==> src/rtl/fetch_redirect_unit_pkg.sv <==
// Shared definitions for the fetch stage and its consumers.
// Holds the NOP encoding, the default reset PC and sequential increment, and
// the IF/ID bundle type that the decode stage reuses.
package fetch_redirect_unit_pkg;

    localparam int          PC_W_DEF    = 32;
    localparam int          INSTR_W_DEF = 32;
    localparam logic [31:0] RESET_PC_DEF = 32'h0000_0000;
    localparam int          PC_INC_DEF  = 4;
    localparam int          CNT_W_DEF   = 16;

    // All-zero instruction word used to fill a killed IF/ID slot
    localparam logic [INSTR_W_DEF-1:0] NOP = {INSTR_W_DEF{1'b0}};

    // IF/ID pipeline bundle at the default widths
    typedef struct packed {
        logic [INSTR_W_DEF-1:0] instr;
        logic [PC_W_DEF-1:0]    pc_plus;
        logic                   valid;
    } ifid_t;

endpackage

==> src/rtl/fetch_redirect_unit_if.sv <==
// Instruction-memory bus between the fetch stage and instruction memory.
//   imem_addr  : fetch address driven by the fetch stage (master)
//   imem_rdata : instruction at imem_addr, same-cycle read (slave drives)
interface fetch_redirect_unit_if #(
    parameter int PC_W    = 32,
    parameter int INSTR_W = 32
);
    logic [PC_W-1:0]    imem_addr;
    logic [INSTR_W-1:0] imem_rdata;

    modport master (output imem_addr, input imem_rdata);
    modport slave  (input imem_addr, output imem_rdata);
endinterface

==> src/rtl/fetch_redirect_unit_flopenrc_n.sv <==
// Parameterised flop with enable and synchronous clear, active-low async reset.
//   clk   : rising-edge clock
//   rst_n : asynchronous active-low reset, loads RST_VAL
//   en    : load d when high
//   clr   : synchronous clear to zero; beats en
//   d / q : data in / registered data out
module flopenrc_n #(
    parameter int           W       = 1,
    parameter logic [W-1:0] RST_VAL = '0
) (
    input  logic         clk,
    input  logic         rst_n,
    input  logic         en,
    input  logic         clr,
    input  logic [W-1:0] d,
    output logic [W-1:0] q
);

    // State register: reset, then clear, then load, else hold
    always_ff @(posedge clk or negedge rst_n) begin
        if (!rst_n) begin
            q <= RST_VAL;
        end else if (clr) begin
            q <= {W{1'b0}};
        end else if (en) begin
            q <= d;
        end else begin
            q <= q;
        end
    end

endmodule

==> src/rtl/fetch_redirect_unit.sv <==
// Fetch stage: owns the fetch PC, the instruction-memory address and the
// IF/ID register. Redirects on taken branches, kills the wrong-path slot and
// buffers a redirect that arrives during a fetch stall.
//   clk, reset      : clock; asynchronous active-low reset
//   stallF, stallD  : hold fetch PC / hold IF/ID
//   flushD          : clear IF/ID
//   pcSrc           : taken-branch redirect, branchTarget is its address
//   imem            : instruction-memory bus (address out, read data in)
//   instrD, pcPlusD, validD : IF/ID contents
//   redirect_count  : saturating count of cycles with pcSrc=1
module fetch_redirect_unit
    import fetch_redirect_unit_pkg::*;
#(
    parameter int              PC_W     = PC_W_DEF,
    parameter int              INSTR_W  = INSTR_W_DEF,
    parameter logic [PC_W-1:0] RESET_PC = PC_W'(RESET_PC_DEF),
    parameter int              PC_INC   = PC_INC_DEF,
    parameter int              CNT_W    = CNT_W_DEF
) (
    input  logic                clk,
    input  logic                reset,
    input  logic                stallF,
    input  logic                stallD,
    input  logic                flushD,
    input  logic                pcSrc,
    input  logic [PC_W-1:0]     branchTarget,
    fetch_redirect_unit_if.master imem,
    output logic [INSTR_W-1:0]  instrD,
    output logic [PC_W-1:0]     pcPlusD,
    output logic                validD,
    output logic [CNT_W-1:0]    redirect_count
);

    logic [PC_W-1:0]  pc_f_r;
    logic [PC_W-1:0]  pc_next_s;
    logic [PC_W-1:0]  pc_plus_s;
    logic             pending_r;
    logic [PC_W-1:0]  pend_target_r;
    logic             kill_s;
    logic             buffer_s;
    logic [CNT_W-1:0] cnt_r;

    // Sequential successor wraps naturally at PC_W bits
    assign pc_plus_s = pc_f_r + PC_W'(PC_INC);

    // A redirect seen while fetch is stalled is parked until the stall drops
    assign buffer_s = pcSrc & stallF;

    // Wrong-path slot dies on flush, live redirect, or a parked redirect taking effect
    assign kill_s = flushD | pcSrc | (pending_r & ~stallF);

    // Next-PC select: live redirect beats parked redirect beats sequential
    always_comb begin
        pc_next_s = pc_plus_s;
        if (pcSrc) begin
            pc_next_s = branchTarget;
        end else if (pending_r) begin
            pc_next_s = pend_target_r;
        end else begin
            pc_next_s = pc_plus_s;
        end
    end

    flopenrc_n #(.W(PC_W), .RST_VAL(RESET_PC)) u_pc_f (
        .clk(clk), .rst_n(reset), .en(~stallF), .clr(1'b0),
        .d(pc_next_s), .q(pc_f_r)
    );

    // pending drops on any unstalled edge: it is either consumed or overridden by a live redirect
    flopenrc_n #(.W(1), .RST_VAL(1'b0)) u_pending (
        .clk(clk), .rst_n(reset), .en(buffer_s), .clr(~stallF),
        .d(1'b1), .q(pending_r)
    );

    // Newest redirect during a stall overwrites the parked target
    flopenrc_n #(.W(PC_W), .RST_VAL({PC_W{1'b0}})) u_pend_target (
        .clk(clk), .rst_n(reset), .en(buffer_s), .clr(1'b0),
        .d(branchTarget), .q(pend_target_r)
    );

    // IF/ID fields: kill is a clear, so it wins over stallD
    flopenrc_n #(.W(INSTR_W), .RST_VAL({INSTR_W{1'b0}})) u_instr_d (
        .clk(clk), .rst_n(reset), .en(~stallD), .clr(kill_s),
        .d(imem.imem_rdata), .q(instrD)
    );

    flopenrc_n #(.W(PC_W), .RST_VAL({PC_W{1'b0}})) u_pc_plus_d (
        .clk(clk), .rst_n(reset), .en(~stallD), .clr(kill_s),
        .d(pc_plus_s), .q(pcPlusD)
    );

    flopenrc_n #(.W(1), .RST_VAL(1'b0)) u_valid_d (
        .clk(clk), .rst_n(reset), .en(~stallD), .clr(kill_s),
        .d(1'b1), .q(validD)
    );

    // Saturating redirect counter, counts every pcSrc cycle regardless of stalls
    always_ff @(posedge clk or negedge reset) begin
        if (!reset) begin
            cnt_r <= {CNT_W{1'b0}};
        end else if (pcSrc && (cnt_r != {CNT_W{1'b1}})) begin
            cnt_r <= cnt_r + CNT_W'(1);
        end else begin
            cnt_r <= cnt_r;
        end
    end

    assign imem.imem_addr = pc_f_r;
    assign redirect_count = cnt_r;

endmodule
==> src/flat_wrapper.sv <==
// flat-port wrapper written by rule: the top's interface ports become plain ports
module fetch_redirect_unit_flat import fetch_redirect_unit_pkg::*;
#(
    parameter int              PC_W     = PC_W_DEF,
    parameter int              INSTR_W  = INSTR_W_DEF,
    parameter logic [PC_W-1:0] RESET_PC = PC_W'(RESET_PC_DEF),
    parameter int              PC_INC   = PC_INC_DEF,
    parameter int              CNT_W    = CNT_W_DEF
)
  (clk, reset, stallF, stallD, flushD, pcSrc, branchTarget, instrD, pcPlusD, validD, redirect_count, imem_imem_addr, imem_imem_rdata);
  fetch_redirect_unit_if #(.PC_W(PC_W), .INSTR_W(INSTR_W)) imem_i ();
  input  logic clk;
  input  logic reset;
  input  logic stallF;
  input  logic stallD;
  input  logic flushD;
  input  logic pcSrc;
  input  logic [PC_W-1:0] branchTarget;
  output logic [INSTR_W-1:0] instrD;
  output logic [PC_W-1:0] pcPlusD;
  output logic validD;
  output logic [CNT_W-1:0] redirect_count;
  output wire logic [$bits(imem_i.imem_addr)-1:0] imem_imem_addr;
  input wire logic [$bits(imem_i.imem_rdata)-1:0] imem_imem_rdata;
  assign imem_imem_addr = imem_i.imem_addr;
  assign imem_i.imem_rdata = imem_imem_rdata;
  fetch_redirect_unit #(.PC_W(PC_W), .INSTR_W(INSTR_W), .RESET_PC(RESET_PC), .PC_INC(PC_INC), .CNT_W(CNT_W)) u_core (.clk(clk), .reset(reset), .stallF(stallF), .stallD(stallD), .flushD(flushD), .pcSrc(pcSrc), .branchTarget(branchTarget), .imem(imem_i), .instrD(instrD), .pcPlusD(pcPlusD), .validD(validD), .redirect_count(redirect_count));
endmodule
==> config.mk <==
export PLATFORM = ihp-sg13g2
export DESIGN_NAME = fetch_redirect_unit_flat
export DESIGN_NICKNAME = d
export VERILOG_FILES = /design/src/rtl/fetch_redirect_unit_pkg.sv /design/src/rtl/fetch_redirect_unit_if.sv /design/src/rtl/fetch_redirect_unit_flopenrc_n.sv /design/src/rtl/fetch_redirect_unit.sv /design/src/flat_wrapper.sv
export SDC_FILE = /design/constraint.sdc
export NUM_CORES = 1
export LEC_CHECK = 0
export ABC_AREA = 0
export BUFFER_PORTS_ARGS = -buffer_cell sg13g2_buf_2
export CAP_MARGIN = 0
export CORE_ASPECT_RATIO = 0.7
export CORE_MARGIN = 20
export CORE_UTILIZATION = 37
export CTS_BUF_LIST = sg13g2_buf_16
export DETAILED_ROUTE_END_ITERATION = 10
export HOLD_SLACK_MARGIN = 0.02
export PLACE_DENSITY = 0.58
export SYNTH_ARGS = -nofsm -noshare
export SYNTH_HDL_FRONTEND = slang
export SYNTH_SLANG_ARGS = --single-unit
==> constraint.sdc <==
create_clock -name clk -period 2.82 [get_ports clk]
set_input_delay 0 -clock clk [delete_from_list [all_inputs] [get_ports clk]]
set_output_delay 0 -clock clk [all_outputs]
set_load 0.05 [all_outputs]
* Yosys cells after proc, flatten, opt, wreduce, memory -nomap -nowiden *
Cells that the tools add are included.

operators by class
  add/sub/neg operators = 2
  equal/unequal tests = 3
  muxes and demuxes = 10
  bitwise operators = 5
  reduce and logical (&&, ||, !) cells = 1

operators by type and width
  operator               number
  $mux 32                6
  $add 32x3->32 const B  1
  $add 16x1->16 const B  1
  $ne 16x16->1 const B   1
  $mux 1                 4
  $ne 2x1->1 const B     2
  $and 1x1->1            2
  $or 1x1->1             2
  $logic_and 1x1->1      1
  $not 1->1              1

storage, ports and cells
  output and inout bits = 113
  flip-flop bits (word level) = 146
  logic and storage cells = 28

* Depth between registers and ports, before layout *
  word-level depth = 4
  gate-level depth with buffers = 9
  depth with buffers taken out = 5

* Hierarchy *
From an unflattened synthesis, not the netlist that was laid out.

second synthesis, totals
  cell total of the unflattened synthesis = 950
  area total of the unflattened synthesis = 16053.0 µm²

modules (own cells, without submodules)
  module                             cells an instance  seq. area each (µm²)  area each (µm²)  instances
  flopenrc_n (u_core.u_instr_d ...)  139                1567.6                2826.8           4
  fetch_redirect_unit                386                783.8                 4586.0           1
  flopenrc_n (u_core.u_pending ...)  4                  49.0                  79.8             2

* Least setup slack after synthesis *
OpenSTA, ideal clock, no wires.

  kind = reg-to-reg
  from = register u_core.u_pc_f.q[4]
  to = register u_core.u_pc_f.q[28]
  data arrival time = 1.356 ns
  period minus slack after synthesis = 1.476 ns
  cell stages (with the launch flop) = 9
  path slack = 1.344 ns
  required time = 2.700 ns
  path through = dfrbpq_1 > buf_8 > and4_1 > buf_8 > and4_1 > buf_8 > nand4_1 > or4_1 > nand3_1

on the way
  word-level cells in the longest chain between the ends = 3

ends and longest elaborated chain
  item                      RTL line                              source
  start: declaration        fetch_redirect_unit_flopenrc_n.sv:16  output logic [W-1:0] q
  start signal: assignment  fetch_redirect_unit_flopenrc_n.sv:24  q <= {W{1'b0}};
  start signal: assignment  fetch_redirect_unit_flopenrc_n.sv:28  q <= q;
  $add 32x3->32             fetch_redirect_unit.sv:44             assign pc_plus_s = pc_f_r + PC_W'(PC_INC);
  $mux 32                   fetch_redirect_unit.sv:57             end else if (pending_r) begin
  $mux 32                   fetch_redirect_unit.sv:55             if (pcSrc) begin

No other way between the ends.
A chain may end at the register's enable or synchronous reset.

* Final worst setup path *
  from = input port pcSrc
  to = register u_core.u_pc_f.q[1]

on the way
  word-level cells in the longest chain between the ends = 1

ends and longest elaborated chain
  item                RTL line                   source
  start: declaration  flat_wrapper.sv:17         input logic pcSrc;
  $mux 32             fetch_redirect_unit.sv:55

No other way between the ends.

==> metrics.cfg <==
[clock_network]
cts_root_buffer = buf_16
clk_pin_slew_ns = 0.02
cts_tree = built
cts_setup_buffers = 0
cts_max_level = 5
insertion_delay_ns = 0.28
cts_buffers = 49
cts_buffer_depth = 3
cts.sinks = 146

[power]
internal_power_mw = 5.93
power.share.clock_pct = 45.5
p_leak_nw = 1210
switchingPower_mw = 1.59
pwr-share-comb_pct = 12.0
p_per_area_nw_per_um2 = 405
power.total_mw = 7.52
peakVddDrop_v = 0.0107
seqPwrFrac_pct = 42.5
p_sw_share_pct = 21.2

[logic_synthesis]
synth_cell_types = 34
yosysWarnings = 1
ys_ff_latch = 146
synth_top_area_share_pct = 52.8
syn_nets = 856
synth_top_cell_by_area = dfrbpq_1
avgSynthCellArea_um2 = 17.2
syn_inst = 786
netlist_top_cells_area = dfrbpq_1 (53%), a21oi_1 (7.4%), o21ai_1 (4.7%)
syn_area_um2 = 13500
synth.yosys.seq_area_share_pct = 52.8

[finish]
syn2layout_area_growth_pct = 37.3
seqCellArea_um2 = 7150
multi_input_comb_area_um2 = 5480
drive_above_1_share_pct = 21.4
fillers = 1907
fin_cells = 1120
diodes = 0
nets = 1178

[setup_path]
path_max_fanout = 7
worstReg2RegEnd = u_core.u_pc_f.q[25]$_DFFE_PN0N_
rr_worst_depth = 7
worstSetupEndpoint = u_core.u_pc_f.q[1]$_DFFE_PN0P_
worstReg2RegStart = u_core.u_pc_f.q[3]$_DFFE_PN0N_
cp.arrival_ns = 1.87
ff2ff_setup_slack_ns = 1.12
critPathCaptureType = flip-flop
critical_path.startpoint = pcSrc
cp-start-kind = input pin
criticalPathCategory = input pin to flip-flop
worstPathRequired_ns = 2.99

[sta]
maxSlewHeadroom_pct = 83.9
hold_violations = 0
drv_fanout = 1
fmax_ghz = 0.586
rsz0062_at_grt = no
tightest_slew_ns = 0.404
skew_ns = 0.00396
maxSlewViolCount = 0
setup_viol = 0
tns_ns = 0
finalCriticalPeriod_ns = 1.71
finalCritPeriodShare_pct = 60.5

[route]
dr.pass1.iters = 4
wl_metal3_um = 17400
wl_metal2_um = 16200
wl_metal4_um = 489
avgViaCountPerCell = 5.98
ant_nets = 0
drt_iter0_drc = 262
avgRoutedWirePerCell_um = 30.4
vias = 6697
drcViolationCount = 0
wl_um = 34100

[floorplan]
start_util_pct = 38.3
core_um2 = 35300
die_area_um2 = 53700
die_x_um = 269
rows = 41
tap_cells = 0
die_h_um = 200
io-pin-count = 183

[global_routing]
grt_max_degree = 17
grtUsageTotal_pct = 8.21
antenna_found_initial = 0
grt_pass1_wl_um = 50400
first_global_vias = 7142
overflow = 0

[place]
port_buffers = 182
gp_routability_congestion = 0.544
dp_hpwl_um = 26300
place_inst = 984

[flow_run]
cap_violations = 0

[outcome]
violations = fanout limit
outcome = finished, violations left

[hold_path]
min_path_type = input pin to flip-flop

-- layout by cell type, fill, tap and decap left out, types with 15 or more instances in the layout --
cell	netlist	layout
a21oi_1	110	110
a221oi_1	15	15
and2_1	49	49
buf_1	46	92
buf_16	0	49
buf_2	16	182
dfrbpq_1	146	146
dlygate4sd3_1	0	73
inv_1	24	38
mux2_1	32	32
nand2_1	33	33
nand3_1	22	22
nand4_1	15	15
nor2_1	73	73
nor3_1	21	21
o21ai_1	70	70
xnor2_1	24	24
-- flip-flops by register name, indices dropped and copies added (netlist names) --
| register | count |
|---|---|
| u_core.redirect_count | 16 |
| u_core.u_valid_d.q | 1 |
| u_core.u_instr_d.q | 32 |
| u_core.u_pc_plus_d.q | 32 |
| u_core.u_pend_target.q | 32 |
| u_core.u_pc_f.q | 32 |
| u_core.u_pending.q | 1 |
-- synth_stat cells, drive strengths merged --
master / instances
nand2b: 7
a21o: 7
a21oi: 110
nor2b: 5
nand2: 33
nor2: 74
or2: 3
o21ai: 70
mux2: 32
a221oi: 15
inv: 24
and2: 49
or3: 3
and3: 3
dfrbpq: 146
nand3b: 2
nand4: 15
nor4: 12
or4: 1
xnor2: 24
buf: 77
and4: 8
nor3: 22
nand3: 22
a22oi: 10
xor2: 12
-- repair_timing --
action	CTS	global route
hold buffers	73	0
hold endpoints to repair	101	0
gates resized for setup	0	0
-- area by class of cell --
type | count | share of cell area (%)
Sequential cell | 146 | 38.5
Multi-Input combinational cell | 539 | 29.5
Timing Repair Buffer | 348 | 19.0
Clock buffer | 49 | 12.0
Inverter | 24 | 0.703
Clock inverter | 14 | 0.410
-- worst min path at each step --
stage                                    from                                   end  slack, ns  cells past startpoint
after floorplan                         reset  u_core.redirect_count[0]$_DFFE_PN0P_        0.1                      0
after global placement    imem_imem_rdata[18]    u_core.u_instr_d.q[18]$_DFFE_PN0P_       0.18                      3
after detailed placement  imem_imem_rdata[18]    u_core.u_instr_d.q[18]$_DFFE_PN0P_       0.18                      3
after CTS                 imem_imem_rdata[13]    u_core.u_instr_d.q[13]$_DFFE_PN0P_       0.25                      4
after global routing      imem_imem_rdata[13]    u_core.u_instr_d.q[13]$_DFFE_PN0P_       0.26                      4
final                     imem_imem_rdata[13]    u_core.u_instr_d.q[13]$_DFFE_PN0P_       0.27                      4
-- layer usage --
metal | part of all wire (%) | GRT usage (%) | vias to the layer above
Metal1 | - | - | 3500
Metal2 | 48 | 17.8 | 3101
Metal3 | 51 | 15.2 | 96
Metal4 | 1.4 | 0 | 0
Metal5 | 0 | 0 | -
-- logic make-up (layout without fill, tap and decap cells) --
logic type,Yosys count,after routing,synth area share (%)
xor gates and xnor gates,36,36,3.86
AOI/OAI and AO/OA,212,212,15.1
and+or+nand+nor,259,259,17.2
DFF,146,146,52.8
muxes,32,32,4.29
buffers and inverters,101,435,6.65
-- power by group through the flow --
stage | clock network (mW) | registers (mW) | logic, mW
floorplan | 0 | 3.41 | 0.359
global placement | 0 | 3.21 | 0.842
detailed placement | 0 | 3.22 | 0.841
CTS | 3.45 | 3.20 | 0.912
global route | 3.54 | 3.22 | 0.977
finish | 3.42 | 3.20 | 0.904
-- worst max-delay path, stage by stage --
cell	delay (ns)
dlygate4sd3_1	0.36
buf_2	0.11
buf_1	0.16
inv_1	0.16
nor2_1	0.19
a22oi_1	0.09
dlygate4sd3_1	0.40
o21ai_1	0.04
dlygate4sd3_1	0.37
-- metrics by stage --
step / utilization, % / instance area (um^2) / setup slack, ns / hold slack (ns)
after floorplan: - / 13500 / 1.34 / 0.0970
after CTS: 52.6 / 18600 / 1.15 / 0.246
after global placement: 42.7 / 15100 / 1.29 / 0.182
after global routing: 52.6 / 18600 / 1.01 / 0.256
after detailed placement: 42.7 / 15100 / 1.17 / 0.184
final: 52.6 / 18600 / 1.11 / 0.273
Power figures use the tool's default switching activity.
